**src/rtl/starfish_mem_pkg.sv**
```systemverilog
// Shared types for the Starfish memory arbiter: response owner tags and the muxed memory request.
// Struct fields are sized for the widest supported configuration (32-bit address and data).
package starfish_mem_pkg;

  localparam int MAX_MEM_LATENCY = 4;
  localparam int MEM_ADDR_W      = 32;
  localparam int MEM_DATA_W      = 32;
  localparam int MEM_BE_W        = MEM_DATA_W / 8;

  typedef enum logic [1:0] {
    OWN_NONE = 2'd0,
    OWN_IF   = 2'd1,
    OWN_LS   = 2'd2
  } owner_e;

  typedef struct packed {
    logic                  we;
    logic [MEM_BE_W-1:0]   be;
    logic [MEM_ADDR_W-1:0] addr;
    logic [MEM_DATA_W-1:0] wdata;
  } mem_req_t;

endpackage

```
**src/rtl/starfish_resp_tracker.sv**
```systemverilog
// Owner-tag delay line: the tag pushed with a grant appears at tail_o exactly DEPTH cycles later.
// Accepts a tag every cycle, never stalls; synchronous reset flushes every stage to OWN_NONE.
module starfish_resp_tracker
  import starfish_mem_pkg::*;
#(
  parameter int DEPTH = 1
) (
  input  logic       clk,
  input  logic       rst,
  input  logic [1:0] tag_i,
  output logic [1:0] tail_o
);

  owner_e pipe_q [DEPTH];

  always_ff @(posedge clk) begin
    if (rst) begin
      for (int i = 0; i < DEPTH; i++) pipe_q[i] <= OWN_NONE;
    end else begin
      pipe_q[0] <= owner_e'(tag_i);
      for (int i = 1; i < DEPTH; i++) pipe_q[i] <= pipe_q[i-1];
    end
  end

  assign tail_o = pipe_q[DEPTH-1];

endmodule

```
**src/rtl/starfish_mem_arbiter.sv**
```systemverilog
// Shares one pipelined memory port between fetch (IF) and load/store (LS); grants are same-cycle
// combinational, responses return MEM_LATENCY cycles after grant, LS wins unless IF is starved.
module starfish_mem_arbiter
  import starfish_mem_pkg::*;
#(
  parameter int ADDR_W       = 32,
  parameter int DATA_W       = 32,
  parameter int MEM_LATENCY  = 1,
  parameter int STARVE_LIMIT = 4
) (
  input  logic                clk,
  input  logic                rst,
  input  logic                if_req,
  input  logic [ADDR_W-1:0]   if_addr,
  output logic                if_gnt,
  output logic                if_rvalid,
  output logic [DATA_W-1:0]   if_rdata,
  input  logic                ls_req,
  input  logic                ls_we,
  input  logic [DATA_W/8-1:0] ls_be,
  input  logic [ADDR_W-1:0]   ls_addr,
  input  logic [DATA_W-1:0]   ls_wdata,
  output logic                ls_gnt,
  output logic                ls_rvalid,
  output logic [DATA_W-1:0]   ls_rdata,
  output logic                mem_en,
  output logic                mem_we,
  output logic [DATA_W/8-1:0] mem_be,
  output logic [ADDR_W-1:0]   mem_addr,
  output logic [DATA_W-1:0]   mem_wdata,
  input  logic [DATA_W-1:0]   mem_rdata
);

  localparam int BE_W  = DATA_W / 8;
  localparam int CNT_W = $clog2(STARVE_LIMIT + 1);

  if (MEM_LATENCY < 1 || MEM_LATENCY > MAX_MEM_LATENCY) begin : g_bad_latency
    $error("MEM_LATENCY out of range");
  end

  logic [CNT_W-1:0] starve_cnt_q, starve_cnt_d;
  logic             if_force;
  mem_req_t         req_sel;
  logic [1:0]       push_tag;
  logic [1:0]       tail_tag;

  assign if_force = (starve_cnt_q == CNT_W'(STARVE_LIMIT));

  // Nothing is granted while in reset so no transaction can straddle it.
  always_comb begin
    if_gnt = 1'b0;
    ls_gnt = 1'b0;
    if (!rst) begin
      if (if_req && ls_req) begin
        if_gnt = if_force;
        ls_gnt = !if_force;
      end else begin
        if_gnt = if_req;
        ls_gnt = ls_req;
      end
    end
  end

  always_comb begin
    starve_cnt_d = starve_cnt_q;
    if (!if_req || if_gnt) begin
      starve_cnt_d = '0;
    end else if (ls_gnt && !if_force) begin
      starve_cnt_d = starve_cnt_q + CNT_W'(1);
    end
  end

  always_ff @(posedge clk) begin
    if (rst) starve_cnt_q <= '0;
    else     starve_cnt_q <= starve_cnt_d;
  end

  always_comb begin
    req_sel = '0;
    if (if_gnt) begin
      req_sel.be   = '1;
      req_sel.addr = MEM_ADDR_W'(if_addr);
    end else if (ls_gnt) begin
      req_sel.we    = ls_we;
      req_sel.be    = MEM_BE_W'(ls_be);
      req_sel.addr  = MEM_ADDR_W'(ls_addr);
      req_sel.wdata = MEM_DATA_W'(ls_wdata);
    end
  end

  assign mem_en    = if_gnt | ls_gnt;
  assign mem_we    = req_sel.we;
  assign mem_be    = req_sel.be[BE_W-1:0];
  assign mem_addr  = req_sel.addr[ADDR_W-1:0];
  assign mem_wdata = req_sel.wdata[DATA_W-1:0];

  assign push_tag = if_gnt ? OWN_IF : (ls_gnt ? OWN_LS : OWN_NONE);

  starfish_resp_tracker #(
    .DEPTH (MEM_LATENCY)
  ) u_resp_tracker (
    .clk    (clk),
    .rst    (rst),
    .tag_i  (push_tag),
    .tail_o (tail_tag)
  );

  // Responses due in the reset cycle belong to pre-reset grants and are dropped.
  assign if_rvalid = !rst && (tail_tag == OWN_IF);
  assign ls_rvalid = !rst && (tail_tag == OWN_LS);
  assign if_rdata  = mem_rdata;
  assign ls_rdata  = mem_rdata;

endmodule
```
**config.mk**
```make
export PLATFORM = ihp-sg13g2
export DESIGN_NAME = starfish_mem_arbiter
export DESIGN_NICKNAME = d
export VERILOG_FILES = /design/src/rtl/starfish_mem_pkg.sv /design/src/rtl/starfish_resp_tracker.sv /design/src/rtl/starfish_mem_arbiter.sv
export SDC_FILE = /design/constraint.sdc
export NUM_CORES = 1
export LEC_CHECK = 0
export ABC_AREA = 1
export BUFFER_PORTS_ARGS = -buffer_cell sg13g2_buf_1
export CORE_MARGIN = 18
export CORE_UTILIZATION = 33
export CTS_BUF_LIST = sg13g2_buf_2 sg13g2_buf_4 sg13g2_buf_8
export CTS_CLUSTER_SIZE = 5
export DETAILED_ROUTE_END_ITERATION = 8
export PLACE_DENSITY = 0.95
export SLEW_MARGIN = 40
export SYNTH_ARGS = -nofsm -noshare
export SYNTH_HDL_FRONTEND = slang
export SYNTH_SLANG_ARGS = --single-unit
```
**constraint.sdc**
```tcl
create_clock -name clk -period 1.5 [get_ports clk]
set_input_delay 0.225 -clock clk [delete_from_list [all_inputs] [get_ports clk]]
set_output_delay 0.225 -clock clk [all_outputs]
set_load 0.02 [all_outputs]
```
==> results of run 1 <==
metal layers:
metal / share of wire [%] / vias up / GRT usage (%)
Metal3: 42 / 31 / 11.5
Metal5: 0 / - / 0
Metal1: - / 1020 / -
Metal4: 1.4 / 0 / 0.352
Metal2: 56 / 817 / 19.2
cell type report:
type / instances / share of cell area [%]
timing repair buffer: 206 / 46.2
multi-input combinational: 159 / 42.0
sequential: 5 / 7.48
inverter: 10 / 1.72
clock buffer: 3 / 1.33
tie: 5 / 1.11
clock inverter: 1 / 0.166
final timing paths:
check	end	depth (start not counted)
worst max-delay path	mem_addr[26]	7
worst min-delay path	starve_cnt_q[0]	3
worst max register to register	u_resp_tracker.pipe_q[0][1]	5
worst min register to register	starve_cnt_q[1]	2
power by group through the flow:
stage	registers, µW	clock network [µW]	logic [µW]
6_report	186	109	284
5_1_grt	186	118	312
4_1_cts	186	111	287
3_5_place_dp	187	0	286
3_3_place_gp	187	0	278
2_1_floorplan	187	0	261
stage by stage:
step	std cells	power [µW]	util (%)	cell area (µm²)	setup slack, ps
3_3_place_gp	385	465	45.2	3230	258
3_5_place_dp	385	473	45.2	3230	169
2_1_floorplan	262	448	-	2490	529
5_1_grt	389	616	45.9	3280	16.8
6_report	389	579	45.9	3280	148
4_1_cts	389	583	45.9	3280	127
synthesized netlist by cell type, drive strengths merged:
cell	count	share of area, %
a21oi	1	0.37
buf	83	31
dfrbpq	5	10
inv	10	2.3
nand2	44	13
nand2b	1	0.37
nand3	71	26
nand4	1	0.44
nor2	3	1.2
nor2b	34	13
nor3	4	1.5
tiehi	1	0.30
tightest hold or removal path, cell delays in order:
cell	delay, ps
sg13g2_buf_1	70
sg13g2_nand4_1	60
sg13g2_inv_1	30
registers in the layout (all words and copies together) (netlist names):
register,cells
starve_cnt_q,3
u_resp_tracker.pipe_q,2
logic make-up (layout without fill, tap and decap cells):
family | count (synthesis) | after routing | synth area share (%)
compound gates | 1 | 1 | 0.369
flops | 5 | 5 | 9.96
other cells | 1 | 5 | 0.295
buf+inv | 93 | 220 | 33.7
simple gates | 158 | 158 | 55.6
cell usage in the layout, fill, tap and decap left out, types with 3 or more instances in the layout:
cell	n
sg13g2_dfrbpq_1	5
sg13g2_nand3_1	71
sg13g2_nand2_1	41
sg13g2_nand2_2	3
sg13g2_inv_1	10
sg13g2_buf_1	204
sg13g2_nor3_1	4
sg13g2_nor2b_1	34
sg13g2_buf_4	3
sg13g2_tiehi	5
==> results.md, run 1 <==
* HP Class: in2reg
* Crit Reg-Reg Startpoint: starve_cnt_q[0]
* Global route overflow at 0
* Portion of total power attributed to the clock network at 18.8%
* P per Cell Area at ~180 nW/µm²
* Worst clock skew on the final layout at 0.336 ps
* Post-Syn Area at 2460 µm²
* Period Utilization, post-route at 90.1%
* Setup slack on the worst flop-to-flop path at 710 ps
* IO buf count at between 150 and 200
* Peak fanout along the critical path at 8
* Final max-slew violation count at 0
* Total iterations of the first detailed-routing run at 4
* FF+latch area at 245 µm²
* CTS H-tree depth at 1
* Number of nets with antenna violations after routing at 0
* Total number of clock tree sinks at 5
* Critical path buffer and inverter count at 3
* Family with the most delay on the worst path: buffers and inverters
* DR WL Metal3 at 3830 µm
* Worst setup startpoint: starve_cnt_q[0]
* Area added between synthesis and finish at 33.3%
* Hold buffer count at CTS at 0
* Number of CTS-inserted buffers at 3
* Int Pwr at about 380 µW
* CP Class: reg2out
* ANT cells at 0
* Maximum ir drop on the vdd rail at 920 µV
* Filler cell count at 473
* Portion of the post-synthesis area used by sequential elements at 9.96%
* CP endpoint kind: output port
* Status: completed
* Routability congestion estimate from global placement at 0.599
* GR Util All Layers at 7.52%
* First-iteration detailed-routing DRC count at 75
* Max Clock Freq at between 700 and 800 MHz
* DP HPWL at between 8000 and 9000 µm
* Top Ports at between 200 and 300
* Global-route wire length before repair at between 10000 and 15000 µm
* Normalized max-slew margin at 93.1%
* Taps Inserted at 0
* Cell count after synthesis at 258
* CTS tree: done
* Worst endpoint required time at 1270 ps
* Crit path launch type: register
* Number of placement rows at 22
* Logic gate share of total power at ~50%
* Delay of the slowest critical-path stage at 220 ps
* Flip-flop and latch count after synthesis at 5
* Die extent in y at roughly 120 µm
* Number of max-cap violations at 0
* Initial antenna violation count at 0
* Number of nets in the layout at approximately 530
* Metal4 Wirelength at about 130 µm
* Proportion of power drawn by flip-flops and latches at 32.1%
* Area of the die at 15000 µm²
* Number of instances resized during post-cts repair at 0
* Startpoint of the tightest hold check path: if_req
* Routed Metal2 length at ~5000 µm
* Buffer depth of the longest clock path at 2
* Die boundary width at around 120 µm
* Accumulated negative setup slack at 0 ps
* Min cycle time layout at 1350 ps
* Number of max-fanout violations in the final report at 0
* Ratio of cells with drive above 1 in the final layout at around 2.8%
* Area of the multi-input gates at 1380 µm²
* CTS root buffer: sg13g2_buf_4
* Maximum number of pins on one net before global-route repair at 9
* Routed vias at 1868
* Initial standard-cell utilization of the core at 34.4%
* Clock insertion delay at the later pin of the skew report at 150 ps
* List of cells traversed by the critical path: nor2_2, nand3_1, buf_1, buf_1, nand3_1, nand2_1, buf_1
* Ratio of routed vias to standard cells at 4.80
* Average cell area after synthesis at 9.53 µm²
* Post-CTS Repair Setup Buffers at 0
* Actual slew at the worst max-slew pin at 173 ps
* Via count of the first global-routing pass at 1863
* Final worst hold slack at 264 ps
* Net switching fraction of the power at 34.3%
* Post-Route WL at 9050 µm
* Residual DRC at 0
* Final Hold Fails at 0
* Synth warnings at 1
* Floorplan Core Area at 7150 µm²
* Setup repair after global routing missed its margin: no
* Number of distinct standard cells referenced by the synthesized netlist at 18
* Critical Path Slowest Stage Cell: sg13g2_dfrbpq_1
* Final count of negative-setup-slack endpoints at 0
* Worst endpoint data arrival time at approximately 1100 ps
* Leak Pwr at 0.253 µW
* Clock-pin slew on the worst setup and hold paths at 30 ps
* Most common cell on crit path: sg13g2_buf_1
* Switching power total at 198 µW
* Average routed wire per standard cell at between 20 and 25 µm
Power figures use the tool's default switching activity.
==> inputs of run 2 (changes only) <==
--- a/config.mk
+++ b/config.mk
@@ -7,8 +7,10 @@
 export LEC_CHECK = 0
 export ABC_AREA = 1
 export BUFFER_PORTS_ARGS = -buffer_cell sg13g2_buf_1
+export CELL_PAD_IN_SITES_DETAIL_PLACEMENT = 2
+export CELL_PAD_IN_SITES_GLOBAL_PLACEMENT = 2
 export CORE_MARGIN = 18
-export CORE_UTILIZATION = 33
+export CORE_UTILIZATION = 13
 export CTS_BUF_LIST = sg13g2_buf_2 sg13g2_buf_4 sg13g2_buf_8
 export CTS_CLUSTER_SIZE = 5
 export DETAILED_ROUTE_END_ITERATION = 8
==> run 2 against run 1 <==
Effect of this change: clock power about the same; highest routed layer unchanged; clock-buffer cell count is the same; critical path depth did not move; combinational power rose by 5%.
==> results.md, run 2 (synthesis gave the netlist of run 1 again) <==
* Status: completed
* GR Util All Layers at 4.93% (-2.6 points)
* Portion of total power attributed to the clock network at 18.6% (-0.2 points)
* P per Cell Area at 179 nW/µm² (+1.5%)
* Leading cell type in the layout, fill and taps excluded: sg13g2_buf_1
* Number of nets with antenna violations after routing at 0 (unchanged)
* Placed instance count at 386 (+0.26%)
* Maximum ir drop on the vdd rail at 7490 µV (+710%)
* Initial antenna violation count at 0 (unchanged)
* Cell area after placement at 3250 µm² (+0.62%)
* Logic gate share of total power at 50.1% (+1.0 points)
* Ratio of cells with drive above 1 in the final layout at 4.60% (+1.8 points)
* Global-route wire length before repair at 16700 µm (+32%)
* Worst endpoint data arrival time at 1110 ps (-20 ps)
* Number of nets in the layout at 529 (+0.38%)
* CTS tree: done
* FF+latch area at 245 µm² (unchanged)
* Post-Place Worst Slack at 145 ps (-24.3 ps)
* Number of CTS-inserted buffers at 3 (unchanged)
* DP HPWL at 10700 µm (+30%)
* Taps Inserted at 0 (unchanged)
* Top Ports at 275 (unchanged)
* First-iteration detailed-routing DRC count at 52 (-31%)
* Setup slack on the worst flop-to-flop path at 700 ps (about the same)
* Die boundary width at 174 µm (+42%)
* Final max-slew violation count at 0 (unchanged)
* Int Pwr at 382 µW (+0.56%)
* Largest registers ranked by flip-flop count: starve_cnt_q (3), u_resp_tracker.pipe_q (2)
* Post-Route WL at 11500 µm (+27%)
* Proportion of power drawn by flip-flops and latches at 31.3% (-0.8 points)
* CTS root buffer: sg13g2_buf_4
* End of the worst register-to-register path: u_resp_tracker.pipe_q[0][0]
* Accumulated negative setup slack at 0 ps (unchanged)
* Leak Pwr at 0.947 µW (+280%)
* Final std cells w/o fill at 391 (+0.51%)
* Cell depth of the worst setup path at 7 (unchanged)
* Crit path launch type: register
* Peak fanout along the critical path at 8 (unchanged)
* Actual slew at the worst max-slew pin at 152 ps (-21.2 ps)
* Floorplan Core Area at 18700 µm² (+160%)
* Worst clock skew on the final layout at 0.216 ps (-0.120 ps)
* Max Clock Freq at 747 MHz (+0.93%)
* Final cell area excluding filler cells at 3310 µm² (+1.0%)
* HP Class: in2reg
* Setup repair after global routing missed its margin: no
* Area of the die at 30100 µm² (+100%)
* Period Utilization, post-route at 89.3% (-0.83 points)
* Routability congestion estimate from global placement at 0.620 (+3.5%)
* Area of the multi-input gates at 1380 µm² (unchanged)
* Critical Path Slowest Stage Cell: sg13g2_dfrbpq_1
* Reg with most FFs: starve_cnt_q
* List of cells traversed by the critical path: nor2_2, nand3_1, buf_2, buf_1, nand3_1, nand2_1, buf_1
* Initial standard-cell utilization of the core at 13.2% (-21 points)
* Total number of clock tree sinks at 5 (unchanged)
* CTS H-tree depth at 1 (unchanged)
* Average routed wire per standard cell at 29.4 µm (+27%)
* IO buf count at 178 (unchanged)
* Commonest cells after routing, fill and taps aside: sg13g2_buf_1, sg13g2_nand3_1, sg13g2_nand2_1, sg13g2_nor2b_1, sg13g2_inv_1
* Die extent in y at 174 µm (+42%)
* Delay of the slowest critical-path stage at 200 ps (-20 ps)
* Filler cell count at 1521 (+220%)
* Final Hold Fails at 0 (unchanged)
* Max reg flops at 3 (unchanged)
* Crit Reg-Reg Startpoint: starve_cnt_q[0]
* Residual DRC at 0 (unchanged)
* CP endpoint kind: output port
* Clock-pin slew on the worst setup and hold paths at 30 ps (about the same)
* Buffer depth of the longest clock path at 2 (unchanged)
* Clock insertion delay at the later pin of the skew report at 160 ps (about the same)
* Normalized max-slew margin at 93.9% (+0.85 points)
* Count of cells along the worst register-to-register path at 5 (unchanged)
* Family with the most delay on the worst path: buffers and inverters
* ANT cells at 0 (unchanged)
* Via count of the first global-routing pass at 2140 (+15%)
* Number of placement rows at 36 (+64%)
* Min cycle time layout at 1340 ps (-12.4 ps)
* Number of max-fanout violations in the final report at 0 (unchanged)
* Switching power total at 210 µW (+5.9%)
* Worst setup startpoint: starve_cnt_q[0]
* Number of max-cap violations at 0 (unchanged)
* Critical path buffer and inverter count at 3 (unchanged)
* Area added between synthesis and finish at 34.6%
* CP Class: reg2out
* Total iterations of the first detailed-routing run at 4 (unchanged)
* Ratio of routed vias to standard cells at 5.01 (+4.3%)
* Net switching fraction of the power at 35.4% (+1.1 points)
* Worst endpoint required time at 1270 ps (about the same)
* Maximum number of pins on one net before global-route repair at 9 (unchanged)
* Critical Path Sink: mem_addr[12]
* Routed vias at 1959 (+4.9%)
* Global route overflow at 0 (unchanged)
* Final count of negative-setup-slack endpoints at 0 (unchanged)
* Final worst-path setup slack at 161 ps (+12.4 ps)
## run 2: cell count changes in the layout (fill, tap and decap cells not counted)
cell and delta:
sg13g2_buf_1 -5, sg13g2_buf_2 +6, sg13g2_buf_4 +1
## run 2: per-layer routing
layer	wire length (µm)	part of all wire [%]	track usage, %
Metal2	6290	55	12.6
Metal4	131	1.1	0.209
Metal3	5090	44	7.53
Metal5	0	0	0
## run 2: layout make-up
class | count | share of cell area (%)
repair buffers | 208 | 46.7
multi-input cells | 159 | 41.6
flip-flops and latches | 5 | 7.40
inverters | 10 | 1.70
clock buffers | 3 | 1.32
tie cells | 5 | 1.10
clock inverters | 1 | 0.164
## run 2: what timing repair did
action	CTS	global route
setup endpoints to repair	0	14
setup buffers	0	1
resized for setup	0	3
hold buffers	0	0
## run 2: worst register-to-register path: stages (launching register included)
cell and delay, ps:
sg13g2_dfrbpq_1 200, sg13g2_nor2_2 70, sg13g2_nand2_1 110, sg13g2_nand2_2 130, sg13g2_nand2_2 130, sg13g2_inv_1 50
## run 2: through the flow
stage / total power (µW) / utilization (%) / hold slack (ps)
global placement: 474 / 17.4 / 316
global route: 636 / 17.7 / 262
CTS: 601 / 17.6 / 255
detailed placement: 488 / 17.4 / 321
finish: 593 / 17.7 / 252
floorplan: 448 / - / 290
## run 2: worst min-delay path by stage
stage	from	end	slack (ps)	cells after the start
floorplan	starve_cnt_q[1]	starve_cnt_q[1]	290	2
global placement	starve_cnt_q[1]	starve_cnt_q[1]	320	2
detailed placement	starve_cnt_q[1]	starve_cnt_q[1]	320	2
CTS	if_req	starve_cnt_q[0]	250	3
global route	if_req	starve_cnt_q[0]	260	3
finish	if_req	starve_cnt_q[0]	250	3
## run 2: power by group through the flow
| stage | sequential, µW | combinational [µW] | clock, µW |
|---|---|---|---|
| after global placement | 187 | 287 | 0 |
| after floorplan | 187 | 261 | 0 |
| after global routing | 186 | 327 | 123 |
| final | 186 | 297 | 111 |
| after detailed placement | 187 | 300 | 0 |
| after CTS | 186 | 301 | 114 |
==> inputs of run 3 (changes only) <==
--- a/config.mk
+++ b/config.mk
@@ -9,12 +9,13 @@
 export BUFFER_PORTS_ARGS = -buffer_cell sg13g2_buf_1
 export CELL_PAD_IN_SITES_DETAIL_PLACEMENT = 2
 export CELL_PAD_IN_SITES_GLOBAL_PLACEMENT = 2
-export CORE_MARGIN = 18
+export CORE_MARGIN = 25
 export CORE_UTILIZATION = 13
 export CTS_BUF_LIST = sg13g2_buf_2 sg13g2_buf_4 sg13g2_buf_8
 export CTS_CLUSTER_SIZE = 5
 export DETAILED_ROUTE_END_ITERATION = 8
 export PLACE_DENSITY = 0.95
+export SETUP_SLACK_MARGIN = 0.05
 export SLEW_MARGIN = 40
 export SYNTH_ARGS = -nofsm -noshare
 export SYNTH_HDL_FRONTEND = slang
==> run 3 against run 2 <==
Effect of this change: sequential power is essentially flat; worst hold slack gained 5.7 ps; maximum frequency grew 0.34%; clock skew is essentially flat; setup slack gained 4.5 ps; critical endpoint is now mem_wdata[16].
==> results.md, run 3 (synthesis gave the netlist of run 1 again) <==
* Status: completed
* Max Clock Freq at 749 MHz (+0.34%)
* Post-Route WL at 13300 µm (+16%)
* Post-Place Worst Slack at 60.4 ps (-84.8 ps)
* Normalized max-slew margin at 93.8% (-0.15 points)
* CP endpoint kind: output port
* Area added between synthesis and finish at 38.4%
* Final max-slew violation count at 0 (unchanged)
* Maximum ir drop on the vdd rail at 1390 µV (-81%)
* Ratio of routed vias to standard cells at 5.09 (+1.5%)
* Via count of the first global-routing pass at 2205 (+3.0%)
* Total number of clock tree sinks at 5 (unchanged)
* Clock-pin slew on the worst setup and hold paths at 30 ps (about the same)
* Ratio of cells with drive above 1 in the final layout at 7.32% (+2.7 points)
* Number of max-fanout violations in the final report at 0 (unchanged)
* Floorplan Core Area at 18100 µm² (-3.1%)
* Routed Metal2 length at 7160 µm (+14%)
* Final count of negative-setup-slack endpoints at 0 (unchanged)
* Initial standard-cell utilization of the core at 13.6% (+0.42 points)
* CTS tree: done
* Actual slew at the worst max-slew pin at 155 ps (+3.77 ps)
* CTS root buffer: sg13g2_buf_4
* Maximum number of pins on one net before global-route repair at 9 (unchanged)
* Die extent in y at 188 µm (+8.1%)
* Global-route wire length before repair at 19100 µm (+14%)
* Reg with most FFs: starve_cnt_q
* First-iteration detailed-routing DRC count at 95 (+83%)
* Worst endpoint data arrival time at 1110 ps (about the same)
* Buffer depth of the longest clock path at 2 (unchanged)
* Total iterations of the first detailed-routing run at 5 (+1)
* DP HPWL at 12400 µm (+15%)
* Worst endpoint required time at 1270 ps (about the same)
* Residual DRC at 0 (unchanged)
* Leak Pwr at 0.908 µW (-4.2%)
* Routed vias at 2014 (+2.8%)
* Number of nets with antenna violations after routing at 0 (unchanged)
* Commonest cells after routing, fill and taps aside: sg13g2_buf_1, sg13g2_nand3_1, sg13g2_nand2_1, sg13g2_nor2b_1, sg13g2_buf_2
* Period Utilization, post-route at 89.0% (-0.30 points)
* Clock insertion delay at the later pin of the skew report at 160 ps (about the same)
* P per Cell Area at 178 nW/µm² (-0.64%)
* Number of CTS-inserted buffers at 3 (unchanged)
* Die boundary width at 188 µm (+8.1%)
* Number of nets in the layout at 534 (+0.95%)
* DR WL Metal3 at 5850 µm (+15%)
* Number of max-cap violations at 0 (unchanged)
* Core Util, Final at 18.8% (+1.1 points)
* ANT cells at 0 (unchanged)
* IO buf count at 178 (unchanged)
* Largest registers ranked by flip-flop count: starve_cnt_q (3), u_resp_tracker.pipe_q (2)
* Peak fanout along the critical path at 8 (unchanged)
* CP Class: reg2out
* HP Class: in2reg
* Area of the die at 35200 µm² (+17%)
* Routability congestion estimate from global placement at 0.594 (-4.3%)
* Accumulated negative setup slack at 0 ps (unchanged)
* Leading cell type in the layout, fill and taps excluded: sg13g2_buf_1
* Taps Inserted at 0 (unchanged)
* Min cycle time layout at 1330 ps (-4.51 ps)
* Worst clock skew on the final layout at 0.447 ps (+0.231 ps)
* Average routed wire per standard cell at 33.7 µm (+14%)
* GR Util All Layers at 4.95% (+0.018 points)
* Metal4 Wirelength at 322 µm (+150%)
* Initial antenna violation count at 0 (unchanged)
* Number of placement rows at 35 (-2.8%)
* CTS H-tree depth at 1 (unchanged)
* Filler cell count at 1472 (-3.2%)
* Max reg flops at 3 (unchanged)
* Crit path launch type: register
* Top Ports at 275 (unchanged)
* Hold buffer count at CTS at 0 (unchanged)
* Setup repair after global routing missed its margin: no
* Final Hold Fails at 0 (unchanged)
* Final worst-path setup slack at 165 ps (+4.51 ps)
* Global route overflow at 0 (unchanged)
[run 3: worst paths after layout]
path	endpoint	slack (ps)	cells past startpoint	start
max	mem_wdata[16]	170	8	starve_cnt_q[0]
min	starve_cnt_q[0]	260	3	if_req
max reg2reg	u_resp_tracker.pipe_q[0][1]	630	7	starve_cnt_q[0]
min reg2reg	starve_cnt_q[1]	330	2	starve_cnt_q[1]
[run 3: report_power, final]
| group | switching [µW] | internal (µW) | total [µW] |
|---|---|---|---|
| Clock | 34.6 | 74.7 | 110 |
| Combinational | 180 | 130 | 310 |
| Sequential | 1.50 | 184 | 186 |
[run 3: worst max-delay path: stages, from the launching register on]
cell,delay (ps)
sg13g2_dfrbpq_1,220
sg13g2_nor2_2,60
sg13g2_nand3_1,40
sg13g2_buf_4,100
sg13g2_nand2_2,70
sg13g2_buf_4,100
sg13g2_buf_2,120
sg13g2_nor2b_1,90
sg13g2_buf_1,160
[run 3: timing repair]
item / CTS / global route
setup buffers: 2 / 3
gates resized for setup: 0 / 9
pin swaps: 0 / 1
setup endpoints to repair: 1 / 28
[run 3: area by class of cell]
type | count | area (µm²) | share of cell area [%]
sequential | 5 | 245 | 7.20
timing repair buffer | 213 | 1630 | 48.1
tie | 5 | 36.3 | 1.07
inverter | 10 | 56.2 | 1.65
multi-input combinational | 159 | 1380 | 40.6
clock buffer | 3 | 43.5 | 1.28
clock inverter | 1 | 5.44 | 0.160
[run 3: per-layer routing]
metal   vias to the layer above  track usage, %  part of all wire, %
Metal3                       69            7.63                   44
Metal5                        -               0                    0
Metal2                      903            12.4                   54
Metal1                     1042               -                    -
Metal4                        0           0.372                  2.4
[run 3: per-stage QoR]
step	std cells	instance area [µm²]	power, µW	hold WS [ps]
finish	396	3400	606	257
global route	396	3400	653	259
CTS	393	3350	612	254
detailed placement	387	3270	496	316
global placement	387	3270	481	311
floorplan	262	2490	448	290
